`src/rtl/mvu_act_buffer_if.sv`:
```
// Activation stream interface of mvu_act_buffer: upstream word input and PE-side word output.
// The master is the environment (upstream + PE array); the slave is the buffer.
interface mvu_act_buffer_if #(
    parameter int unsigned W = 8
);
    logic         in_v;
    logic         in_rdy;
    logic [W-1:0] in_act;
    logic         out_v;
    logic         out_rdy;
    logic [W-1:0] out_act;
    logic         sf_last;
    logic         nf_last;

    modport master (
        output in_v, in_act, out_rdy,
        input  in_rdy, out_v, out_act, sf_last, nf_last
    );

    modport slave (
        input  in_v, in_act, out_rdy,
        output in_rdy, out_v, out_act, sf_last, nf_last
    );
endinterface

```
`src/rtl/mvu_act_buffer.sv`:
```
// Input activation buffer for the MVU PE array: passes the first pass of a vector straight
// through while storing it, then replays it NF-1 more times with fold markers.
module mvu_act_buffer #(
    parameter int unsigned SIMD    = 2,
    parameter int unsigned PE      = 2,
    parameter int unsigned TSrcI   = 4,
    parameter int unsigned MatrixW = 8,
    parameter int unsigned MatrixH = 6
) (
    input  logic                clk,
    input  logic                rst,
    mvu_act_buffer_if.slave     bus
);
    localparam int unsigned W    = SIMD * TSrcI;
    localparam int unsigned SF   = MatrixW / SIMD;
    localparam int unsigned NF   = MatrixH / PE;
    localparam int unsigned SF_W = (SF > 1) ? $clog2(SF) : 1;
    localparam int unsigned NF_W = (NF > 1) ? $clog2(NF) : 1;

    if ((MatrixW % SIMD) != 0 || MatrixW < SIMD) begin : g_bad_matrix_w
        $error("mvu_act_buffer: MatrixW must be a non-zero multiple of SIMD");
    end
    if ((MatrixH % PE) != 0 || MatrixH < PE) begin : g_bad_matrix_h
        $error("mvu_act_buffer: MatrixH must be a non-zero multiple of PE");
    end

    typedef enum logic {
        S_WRITE = 1'b0,
        S_READ  = 1'b1
    } state_t;

    state_t            state;
    logic [SF_W-1:0]   sf_cnt;
    logic [NF_W-1:0]   nf_cnt;
    logic [W-1:0]      mem [SF];
    logic              at_sf_end;
    logic              at_nf_end;
    logic              hs;

    assign at_sf_end = (sf_cnt == SF_W'(SF - 1));
    assign at_nf_end = (nf_cnt == NF_W'(NF - 1));
    assign hs        = bus.out_v & bus.out_rdy;

    // Output steering: zero-latency pass-through while writing, stored replay while reading
    always_comb begin
        bus.out_v   = 1'b0;
        bus.in_rdy  = 1'b0;
        bus.out_act = bus.in_act;
        bus.sf_last = at_sf_end;
        bus.nf_last = at_nf_end;
        if (state == S_WRITE) begin
            bus.out_v  = bus.in_v & ~rst;
            bus.in_rdy = bus.out_rdy & ~rst;
        end else begin
            bus.out_v   = ~rst;
            bus.out_act = mem[sf_cnt];
        end
    end

    // Fold counters and pass state; a handshake on the last fold of the last pass rearms WRITE
    always_ff @(posedge clk) begin
        if (rst) begin
            state  <= S_WRITE;
            sf_cnt <= '0;
            nf_cnt <= '0;
        end else if (hs) begin
            if (at_sf_end) begin
                sf_cnt <= '0;
                if (at_nf_end) begin
                    nf_cnt <= '0;
                    state  <= S_WRITE;
                end else begin
                    nf_cnt <= nf_cnt + NF_W'(1);
                    state  <= S_READ;
                end
            end else begin
                sf_cnt <= sf_cnt + SF_W'(1);
            end
        end
    end

    // Vector storage is not reset; every entry is rewritten before it is replayed
    always_ff @(posedge clk) begin
        if (state == S_WRITE && hs) begin
            mem[sf_cnt] <= bus.in_act;
        end
    end
endmodule
```
`src/flat_wrapper.sv`:
```
// flat-port wrapper written by rule: the top's interface ports become plain ports
module mvu_act_buffer_flat 
#(
    parameter int unsigned SIMD    = 2,
    parameter int unsigned PE      = 2,
    parameter int unsigned TSrcI   = 4,
    parameter int unsigned MatrixW = 8,
    parameter int unsigned MatrixH = 6
)
  (clk, rst, bus_in_v, bus_in_act, bus_out_rdy, bus_in_rdy, bus_out_v, bus_out_act, bus_sf_last, bus_nf_last);
  mvu_act_buffer_if bus_i ();
  input  logic clk;
  input  logic rst;
  input wire logic [$bits(bus_i.in_v)-1:0] bus_in_v;
  input wire logic [$bits(bus_i.in_act)-1:0] bus_in_act;
  input wire logic [$bits(bus_i.out_rdy)-1:0] bus_out_rdy;
  output wire logic [$bits(bus_i.in_rdy)-1:0] bus_in_rdy;
  output wire logic [$bits(bus_i.out_v)-1:0] bus_out_v;
  output wire logic [$bits(bus_i.out_act)-1:0] bus_out_act;
  output wire logic [$bits(bus_i.sf_last)-1:0] bus_sf_last;
  output wire logic [$bits(bus_i.nf_last)-1:0] bus_nf_last;
  assign bus_i.in_v = bus_in_v;
  assign bus_i.in_act = bus_in_act;
  assign bus_i.out_rdy = bus_out_rdy;
  assign bus_in_rdy = bus_i.in_rdy;
  assign bus_out_v = bus_i.out_v;
  assign bus_out_act = bus_i.out_act;
  assign bus_sf_last = bus_i.sf_last;
  assign bus_nf_last = bus_i.nf_last;
  mvu_act_buffer #(.SIMD(SIMD), .PE(PE), .TSrcI(TSrcI), .MatrixW(MatrixW), .MatrixH(MatrixH)) u_core (.clk(clk), .rst(rst), .bus(bus_i));
endmodule
```
`config.mk`:
```
export PLATFORM = asap7
export DESIGN_NAME = mvu_act_buffer_flat
export DESIGN_NICKNAME = d
export VERILOG_FILES = /design/src/rtl/mvu_act_buffer_if.sv /design/src/rtl/mvu_act_buffer.sv /design/src/flat_wrapper.sv
export SDC_FILE = /design/constraint.sdc
export NUM_CORES = 1
export LEC_CHECK = 0
export BUFFER_PORTS_ARGS = -buffer_cell BUFx2_ASAP7_75t_R
export CAP_MARGIN = 20
export CELL_PAD_IN_SITES_DETAIL_PLACEMENT = 0
export CELL_PAD_IN_SITES_GLOBAL_PLACEMENT = 1
export CORE_ASPECT_RATIO = 0.9
export CORE_UTILIZATION = 46
export CORNER = BC
export DETAILED_ROUTE_END_ITERATION = 6
export PLACE_DENSITY = 0.89
export REMOVE_ABC_BUFFERS = 1
export SYNTH_ARGS = -nofsm -noshare
export SYNTH_HDL_FRONTEND = slang
export SYNTH_SLANG_ARGS = --single-unit
export TNS_END_PERCENT = 100
```
`constraint.sdc`:
```
# times in ps, capacitances in fF
create_clock -name clk -period 210 [get_ports clk]
set_input_delay 31.5 -clock clk [delete_from_list [all_inputs] [get_ports clk]]
set_output_delay 31.5 -clock clk [all_outputs]
set_load 0.5 [all_outputs]
```
# After elaboration in Yosys (flattened, before gate mapping)
# Memory sizes are Yosys's and may differ from the RTL's. A register that Yosys moved wholly into a read port is not among the register bits.
# Cells that the tools add are included.
# word_totals
ff_bits	5
ramBits	32
out_inout_bits	12
elab_cells	25
mem_count	1
# mem_list
memory	depth	word_bits	rd	rd_clocked_by_memory_dff	write_ports	line	text
u_core.mem	4	8	1	1	1	mvu_act_buffer.sv:35	logic [W-1:0] mem [SF];
# classes
addsub	2
eq_ne	2
muxes	10
bitwise_logic	5
reduce_logical	2
# op_table
op	count
2-bit two-way mux	4
8-bit two-way mux	1
1-bit two-way mux	5
2-bit by 1-bit adder with 2-bit output (second input constant)	2
2-bit == test (second input constant)	2
1-bit AND	3
1-bit inverter	2
2-bit AND reduction	1
1-bit logical AND	1

# Longest topological paths before layout
# Gate-level depths: netlist (run 1).
# depth
word_depth	7
mapped_depth	6

# Worst setup path before layout (run 1)
# OpenSTA, ideal clock, no wires.
# synth_timing
path_type	reg-to-output
start	register with a tool-made name
end	output port bus_out_act[4]
t_arrival_ps	139.9
slack_ps	38.6
path_stages_with_launch	6
n_path_buf	1
cell_sequence	DFFHQNx1 -> INVx1 -> BUFx2 -> AO21x1 -> OAI22x1 -> AO21x1
# synth_rtl
element	line	text
to (decl)	flat_wrapper.sv:19	output wire logic [$bits(bus_i.out_act)-1:0] bus_out_act;

==> qor.txt, run 1 <==
Status: complete, no violations
Critical path endpoint category: primary output
Total Routing Usage GR: 0.0653
M2 WL: 204 um
Vias per inst: 6.50
Slowest cell on crit path: DFFHQNx1
RSZ-0062 raised after global routing: yes
Max VDD drop: 4610 uV
Top delay family on crit path: flip-flops
Switch share: 0.264
M4 routed WL: 35 um
Worst path cell trace: BUFx6f -> AND2x2 -> AO21x1 -> OAI22x1 -> AO21x1 -> BUFx2
First-pass DRT Iterations: 3
Hold Vio Cnt, Final: 0
Final WL: 467 um
WL/cell: 1.63 um
Worst skew pair latency: 38 ps
Yosys warns: 1
Post-DP HPWL: 319 um
Fraction of synthesized cell area in xor and xnor cells: 0.00584
Worst path most repeated cell: AO21x1
Slowest stage delay, CP: 46 ps
Final setup fails: 0
Num CTS Buffers: 5
Period minus WS final: 210 ps
Final GP Congestion: 0.494
WL M3: 212 um
# fillers: 317
Post-route ant nets: 0
Residual DRC: 0
Critical path buffers and inverters: 2
Simple-gate area share of the yosys netlist: 0.244
Starting DRT DRC Count: 21
PD cells: 22900 nW/um^2
Clock power share: 0.219
First-pass GRT wire length: 780 um
Max Cap Violations: 0
Cell taking the most area after synthesis: DFFHQNx1
Die area: 94.6 um^2
Sequential cell area: 11.4 um^2
DIE HEIGHT: 9.33 um
Max Slew Vio Count: 0
Core area: 56.9 um^2
WP data arrival: 178 ps
Max Root-Sink Buffers: 2
Hold Path Class: input pin to flip-flop
Flops & latches, synth: 39
Flop pwr share: 0.544
NumNets Final: 245
Netlist Area Pre-Place: 27.5 um^2
Comb power frac: 0.236
M4 Track Usage GR: 0.0237
P_int: 514 uW
Top cells by area, synth: DFFHQNx1, AO21x1, NAND2x1
Top-area cell type share of the netlist area: 0.414
Pleak: 0.0191 uW
Slew margin rel.: 0.809
Critical path data required time: 179 ps
CTS tree: done
Largest net degree at the start of global routing: 17
Vias: 1859
Clk root buf: BUFx2
Worst Clk Skew: 1.58 ps
Layout area overhead: 11.2%
Worst Tran Pin Value: 61.1 ps
Final period util: 0.999
Chip width: 10.1 um
Cells after Synth: 209
Syn_area_per_cell: 0.131 um^2
Critical Path Source Type: flip-flop
Share of layout cells above drive strength 1: 0.380
Port bufs: 23
RR Startpoint: u_core.sf_cnt[1]$_SDFFE_PP0P_
Starting Density: 0.483
Max FO, Critical Path: 16
Unique masters post-synth: 25
GRT overflow: 0
Sequential area share after synthesis: 0.414
Post-Place Cells: 278
P_sw: 184 uW
Setup TNS: 0 ps
Multi-input logic area: 14.0 um^2
Adder-cell share of the synthesized area: 0
Worst-path clk slew: 27 ps
Highest clock rate: 4.77 GHz
N_diodes: 0
CTS sink cnt: 39
IO Pins: 24
H-tree depth: 2
Critical path class: flip-flop to primary output
Largest family of logic cells by synthesized area: compound AO/OA/AOI/OAI gates
Num rows: 26
Hold Startpoint: bus_in_act[5]
Setup Fix Bufs, Post-CTS: 0
M2 Use GR: 0.154
M3 Resource Use GR: 0.121
Post-Layout Cell Count: 286
Post-synthesis compound-gate area fraction: 0.255
GR peak layer: M2
Vias in the first global route: 1713
-- state kept, by name, summed over array words and instances (netlist names), named ones only --
register	cells
u_core.nf_cnt	2
u_core.sf_cnt	2
u_core.state	1
u_core.mem	32
-- cell families (layout without fill, tap and decap cells) --
logic type	count (synthesis)	count (layout)
AO/OA/AOI/OAI	69	69
XOR/XNOR	1	1
buffers and inverters	27	52
flip-flops	39	39
AND/OR/NAND/NOR	73	73
-- cell type report --
type                    instances  share of cell area
repair buffers                 29              0.0741
clock buffers                   8              0.0220
flip-flops and latches         39               0.373
inverters                      15              0.0229
well taps                      52              0.0497
multi-input cells             143               0.458
-- power groups by stage --
| stage | Combinational (uW) | Clock, uW | Sequential [uW] |
|---|---|---|---|
| global route | 173 | 161 | 383 |
| CTS | 165 | 154 | 381 |
| global placement | 163 | 0 | 391 |
| finish | 165 | 153 | 380 |
| floorplan | 138 | 0 | 390 |
| detailed placement | 164 | 0 | 392 |
-- cells in the mapped netlist --
master / n
AND2x2: 18
AO21x1: 34
AND3x1: 11
OR4x1: 1
BUFx2: 5
OR2x2: 1
AOI21x1: 1
DFFHQNx1: 39
NAND2x2: 1
BUFx12f: 2
NAND2x1: 29
OA21x2: 24
OA211x2: 1
BUFx3: 1
BUFx6f: 3
OR5x1: 2
NOR2x1: 5
OAI22x1: 8
XNOR2x2: 1
INVx1: 13
INVx2: 2
AOI211x1: 1
BUFx4f: 1
AND4x1: 3
NOR3x1: 2
-- placed cells by master (no fill, tap or decap) --
master    netlist  final
AOI21x1         1      1
OA211x2         1      1
DFFHQNx2        0      1
OR2x2           1      1
BUFx6f          3      1
AND2x2         18     18
NOR2x1          5      5
DFFHQNx1       39     38
AND4x1          3      3
AOI211x1        1      1
BUFx2           5     29
AND3x1         11     11
NAND2x1        29     27
INVx2           2      3
OAI22x1         8      8
NAND2x2         1      3
AO21x1         34     34
OR4x1           1      1
OA21x2         24     24
OR5x1           2      2
BUFx4f          1      2
NOR3x1          2      2
XNOR2x2         1      1
BUFx3           1      5
INVx1          13     12
-- through the flow --
| step | utilization | hold slack, ps | instance area (um^2) | total power [uW] | setup slack (ps) |
|---|---|---|---|---|---|
| floorplan | - | 26.8 | 25.9 | 529 | 13.4 |
| global placement | 0.521 | 44.4 | 29.6 | 554 | 30.6 |
| detailed placement | 0.521 | 44.3 | 29.6 | 555 | 29.3 |
| CTS | 0.535 | 7.71 | 30.4 | 699 | -0.296 |
| global route | 0.537 | 7.80 | 30.5 | 717 | -8.06 |
| finish | 0.537 | 9.05 | 30.5 | 699 | 0.214 |
-- final timing paths --
| kind | cells after the start | slack, ps | end |
|---|---|---|---|
| min reg2reg | 2 | 45 | u_core.mem[2][2]$_DFFE_PP_ |
| max | 6 | 0.2 | bus_out_act[5] |
| max reg2reg | 5 | 43 | u_core.mem[1][7]$_DFFE_PP_ |
| min | 2 | 9 | u_core.mem[0][5]$_DFFE_PP_ |
-- routing by layer --
metal / up-vias / share of wire
M6: 0 / 0
M4: 20 / 0.075
M1: 753 / -
M5: 0 / 0.030
M3: 88 / 0.45
M2: 998 / 0.44
M7: - / 0
-- repair_timing --
action | in CTS | in global routing
gates resized for setup | 4 | 2
setup endpoints to repair | 8 | 9
hold buffers | 0 | 0
hold endpoints to repair | 0 | 0
gates cloned | 0 | 0
(Power assumes the default switching activity.)
==> run 2, diff against run 1 <==
CORE_UTILIZATION = 48   (was 46)
CTS_BUF_LIST = BUFx2_ASAP7_75t_R   (was unset)
GPL_ROUTABILITY_DRIVEN = 0   (was unset)
PLACE_DENSITY = 0.92   (was 0.89)
==> run 2 against run 1 <==
Compared with the run above: the run now ends with setup timing unresolved; power decreased by 2.9%; sequential power about the same; via count fell by 3.9%; worst setup slack worse by 2.1 ps; clock-buffer cell count decreased by 2; first-iteration DRC count rose by 29%; final cell count rose by 1.0%; critical path type unchanged; largest cell class unchanged.
==> qor.txt, run 2 (synthesized netlist as in run 1, its figures left out) <==
Status: complete, but fails checks
Failing checks: setup timing
Post-route ant nets: 0 (unchanged)
Worst hold stages: 2 (unchanged)
H-tree depth: 2 (unchanged)
Max Root-Sink Buffers: 2 (unchanged)
Max reg flops: 32 (unchanged)
Largest net degree at the start of global routing: 17 (unchanged)
DIE HEIGHT: 9.17 um (-1.7%)
Final WL: 455 um (-2.6%)
Place WS: 17.8 ps (-11.6 ps)
Port bufs: 23 (unchanged)
Highest clock rate: 4.72 GHz (-0.99%)
Hold Path Class: input pin to flip-flop
Biggest regs: u_core.mem: 32 flops, u_core.nf_cnt: 2 flops, u_core.sf_cnt: 2 flops
Die area: 91.5 um^2 (-3.3%)
CTS Hold Bufs: 0 (unchanged)
First-pass GRT wire length: 755 um (-3.2%)
WP data arrival: 180 ps (+2 ps)
Slowest cell on crit path: DFFHQNx1
Worst Clk Skew: 4.05 ps (+2.47 ps)
NumNets Final: 249 (+1.6%)
Layout area overhead: 11.6%
CTS tree: done
Critical path class: flip-flop to primary output
Num CTS Buffers: 5 (unchanged)
Final period util: 1.01 (+0.00999)
First-pass DRT Iterations: 3 (unchanged)
Post-DP HPWL: 322 um (+0.88%)
Most frequent cells in the layout: DFFHQNx1, AO21x1, BUFx2
Worst-path clk slew: 27 ps (about the same)
Period minus WS final: 212 ps (+2.10 ps)
Worst Tran Pin Value: 59.8 ps (-1.34 ps)
Most common cell after layout, fill and taps aside: DFFHQNx1
M3 Resource Use GR: 0.124 (+0.00312)
IO Pins: 24 (unchanged)
GR peak layer: M2
Max FO, Critical Path: 16 (unchanged)
Starting DRT DRC Count: 27 (+29%)
Pleak: 0.0196 uW (+2.2%)
GRT overflow: 0 (unchanged)
Worst path cell trace: BUFx6f -> AND2x2 -> AO21x1 -> OAI22x1 -> AO21x1 -> BUFx2
WL/cell: 1.57 um (-3.6%)
Share of layout cells above drive strength 1: 0.384 (+0.00362)
Clk root buf: BUFx2
PD cells: 22100 nW/um^2 (-3.4%)
Reg2reg setup slack: 40 ps (-3 ps)
Largest Register: u_core.mem
Num rows: 26 (unchanged)
Max Slew Vio Count: 0 (unchanged)
Vias in the first global route: 1748 (+2.0%)
M2 Use GR: 0.145 (-0.00948)
Final setup fails: 5 (+5)
Chip width: 9.97 um (-1.7%)
Residual DRC: 0 (unchanged)
CTS sink cnt: 39 (unchanged)
Vias per inst: 6.18 (-4.9%)
M4 Track Usage GR: 0.0229 (-0.000835)
Critical path endpoint category: primary output
Hold Vio Cnt, Final: 0 (unchanged)
Slowest stage delay, CP: 46 ps (about the same)
Max VDD drop: 4080 uV (-12%)
Slew margin rel.: 0.813 (+0.00420)
R2R depth: 6 (+1)
Starting Density: 0.493 (+0.00985)
Core area: 55.7 um^2 (-2.0%)
Vias: 1787 (-3.9%)
Max Cap Violations: 0 (unchanged)
RSZ-0062 raised after global routing: yes
Critical Path Source Type: flip-flop
Critical path data required time: 179 ps (about the same)
N_diodes: 0 (unchanged)
Worst skew pair latency: 39 ps (about the same)
Final WS setup: -1.88 ps (-2.10 ps)
Worst path most repeated cell: AO21x1
Setup TNS: -4.19 ps (-4.19 ps)
Total Routing Usage GR: 0.0647 (-0.000649)
-- run 2: cell types whose count changed in the layout (fill, tap and decap cells not counted), sizes merged --
| cell | previous run | this run |
|---|---|---|
| BUF | 37 | 39 |
| INV | 15 | 16 |
-- run 2: routing by layer --
layer | share of wire | vias to the layer above | routed length [um]
M2 | 0.42 | 949 | 193
M5 | 0.033 | 0 | 15
M1 | - | 760 | -
M6 | 0 | 0 | 0
M7 | 0 | - | 0
M4 | 0.057 | 19 | 26
M3 | 0.48 | 59 | 219
-- run 2: stage by stage --
stage	util	hold WS [ps]	cells	area, um^2	total power (uW)
global placement	0.535	44.4	280	29.8	555
finish	0.550	8.88	289	30.6	678
floorplan	-	26.8	197	25.9	529
CTS	0.550	8.95	289	30.6	679
detailed placement	0.535	44.4	280	29.8	556
global route	0.550	7.55	289	30.6	694
-- run 2: worst max-delay path, delay by kind of cell (launching register included) --
family	cells	cell delay [ps]
AO/OA/AOI/OAI	3	42
flip-flops	1	46
buffers and inverters	2	32
AND/OR/NAND/NOR	1	18
-- run 2: timing repair --
item / 4_1_cts / 5_1_grt
setup endpoints to repair: 8 / 8
setup buffers: 2 / 0
gates resized for setup: 5 / 0
-- run 2: layout make-up --
| cell class | count | area (um^2) |
|---|---|---|
| tap | 52 | 1.52 |
| inverter | 15 | 0.700 |
| timing repair buffer | 33 | 2.61 |
| clock inverter | 1 | 0.0729 |
| fill | 309 | 25.1 |
| sequential | 39 | 11.4 |
| multi-input combinational | 143 | 13.9 |
| clock buffer | 6 | 0.437 |
-- run 2: final timing paths --
path                                                  from                          to
worst max register to register   u_core.state$_SDFFE_PP0P_  u_core.mem[1][2]$_DFFE_PP_
worst min register to register  u_core.mem[2][1]$_DFFE_PP_  u_core.mem[2][1]$_DFFE_PP_
worst max-delay path                             flip-flop              bus_out_act[4]
worst min-delay path                         bus_in_act[0]  u_core.mem[1][0]$_DFFE_PP_
-- run 2: power by group --
group | total (uW) | leakage (uW) | internal [uW] | switching, uW
registers | 380 | 0.00581 | 350 | 30.0
clock network | 132 | 0.000310 | 40.9 | 91.1
logic | 165 | 0.0134 | 103 | 62.5
total | 678 | 0.0196 | 494 | 184
==> run 3, diff against run 2 <==
CORE_ASPECT_RATIO = 1.2   (was 0.9)
==> run 3 against run 2 <==
Compared with the run above: the run now ends clean; combinational power barely moved; register-to-register slack improved by 4 ps; sequential power barely moved; global-route usage rose by 0.35 points; highest routed layer unchanged.
==> qor.txt, run 3 (synthesized netlist as in run 1, its figures left out) <==
DIE HEIGHT: 10.3 um (+12%)
NumNets Final: 245 (-1.6%)
Critical path endpoint category: primary output
Vias per inst: 6.13 (-0.82%)
Pleak: 0.0190 uW (-2.9%)
N_diodes: 0 (unchanged)
WP data arrival: 178 ps (-2 ps)
Num rows: 30 (+15%)
Highest clock rate: 4.77 GHz (+1.1%)
Most common cell after layout, fill and taps aside: DFFHQNx1
Num CTS Buffers: 5 (unchanged)
Placed cell area: 29.9 um^2 (+0.20%)
Starting DRT DRC Count: 42 (+56%)
Critical path class: flip-flop to primary output
Largest net degree at the start of global routing: 17 (unchanged)
Core area: 55.5 um^2 (-0.31%)
Max Slew Vio Count: 0 (unchanged)
WL M3: 234 um (+6.8%)
First-pass GRT wire length: 803 um (+6.4%)
Port bufs: 23 (unchanged)
M2 WL: 180 um (-6.7%)
Max VDD drop: 3330 uV (-18%)
Most frequent cells in the layout: DFFHQNx1, AO21x1, BUFx2
Share of layout cells above drive strength 1: 0.376 (-0.00790)
Post-Layout Cell Count: 294 (+1.7%)
Status: complete, no violations
Worst Tran Pin Value: 59.3 ps (-0.427 ps)
Vias in the first global route: 1801 (+3.0%)
Worst hold stages: 2 (unchanged)
Starting Density: 0.494 (+0.00155)
Hold Path Class: input pin to flip-flop
Final WL: 469 um (+3.1%)
Final period util: 0.998 (-0.0109)
Max Root-Sink Buffers: 2 (unchanged)
CTS Hold Bufs: 0 (unchanged)
Largest Register: u_core.mem
Setup TNS: 0 ps (+4.19 ps)
Worst skew pair latency: 38 ps (about the same)
Die area: 91.6 um^2 (about the same)
Setup Fix Bufs, Post-CTS: 0 (-2)
Chip width: 8.90 um (-11%)
IO Pins: 24 (unchanged)
Max FO, Critical Path: 16 (unchanged)
Hold Vio Cnt, Final: 0 (unchanged)
Post-Place Cells: 286 (+2.1%)
Clk root buf: BUFx2
WL/cell: 1.60 um (+1.3%)
CTS sink cnt: 39 (unchanged)
Worst Clk Skew: 2.76 ps (-1.29 ps)
Residual DRC: 0 (unchanged)
Worst-path clk slew: 25 ps (-2 ps)
RSZ-0062 raised after global routing: yes
Total Routing Usage GR: 0.0682 (+0.00349)
Post-CTS sizing: 5 (unchanged)
PD cells: 22300 nW/um^2 (+0.69%)
Max Cap Violations: 0 (unchanged)
Period minus WS final: 210 ps (-2.30 ps)
First-pass DRT Iterations: 3 (unchanged)
# fillers: 318 (+2.9%)
CTS tree: done
Post-route ant nets: 0 (unchanged)
Critical path data required time: 179 ps (about the same)
Max reg flops: 32 (unchanged)
Final WS setup: 0.416 ps (+2.30 ps)
Slew margin rel.: 0.815 (+0.00133)
H-tree depth: 2 (unchanged)
Fin area: 30.6 um^2 (-0.19%)
Place WS: 27.8 ps (+10.1 ps)
Biggest regs: u_core.mem: 32 flops, u_core.nf_cnt: 2 flops, u_core.sf_cnt: 2 flops
Final setup fails: 0 (-5)
Vias: 1803 (+0.90%)
R2R depth: 5 (-1)
Post-layout util: 0.551 (+0.000682)
Critical Path Source Type: flip-flop
GRT overflow: 0 (unchanged)
Layout area overhead: 11.4%
M4 routed WL: 37 um (+42%)
Post-DP HPWL: 321 um (about the same)
==> run 3: layout make-up <==
| type | count | area (um^2) | share of cell area |
|---|---|---|---|
| multi-input combinational | 143 | 13.9 | 0.455 |
| sequential | 39 | 11.4 | 0.372 |
| timing repair buffer | 29 | 2.26 | 0.0739 |
| tap | 60 | 1.75 | 0.0572 |
| inverter | 15 | 0.700 | 0.0229 |
| clock buffer | 7 | 0.510 | 0.0167 |
| clock inverter | 1 | 0.0583 | 0.00191 |
==> run 3: metrics by stage <==
step	hold WS (ps)	total power [uW]
2_1_floorplan	26.8	529
3_3_place_gp	44.5	554
3_5_place_dp	44.5	555
4_1_cts	8.94	684
5_1_grt	7.44	701
6_report	9.58	681
==> run 3: worst max-delay path: stages (launching register included) <==
cell	delay (ps)
DFFHQNx1	46
BUFx6f	22
AND2x2	17
AO21x1	17
OAI22x1	11
AO21x1	14
BUFx2	12
==> run 3: per-layer routing <==
layer  share of wire  global-route usage  vias to the layer above
M7                 0                   0                        -
M6                 0                   0                        0
M5             0.032              0.0228                        0
M4             0.079              0.0255                       19
M3              0.50               0.141                       73
M2              0.38               0.142                      958
M1                 -                   -                      753
==> run 3: path summary, 6_finish.rpt <==
path                            startpoint  slack (ps)                             to
min reg2reg     u_core.mem[0][5]$_DFFE_PP_          45     u_core.mem[0][5]$_DFFE_PP_
max                              flip-flop         0.4                 bus_out_act[6]
min                                    rst          10  u_core.sf_cnt[0]$_SDFFE_PP0P_
max reg2reg  u_core.sf_cnt[1]$_SDFFE_PP0P_          45     u_core.mem[1][7]$_DFFE_PP_
==> run 3: report_power, final <==
part           switching (uW)  internal [uW]
clock                    90.2           45.9
sequential               30.1            350
combinational            62.5            102
total                     183            498
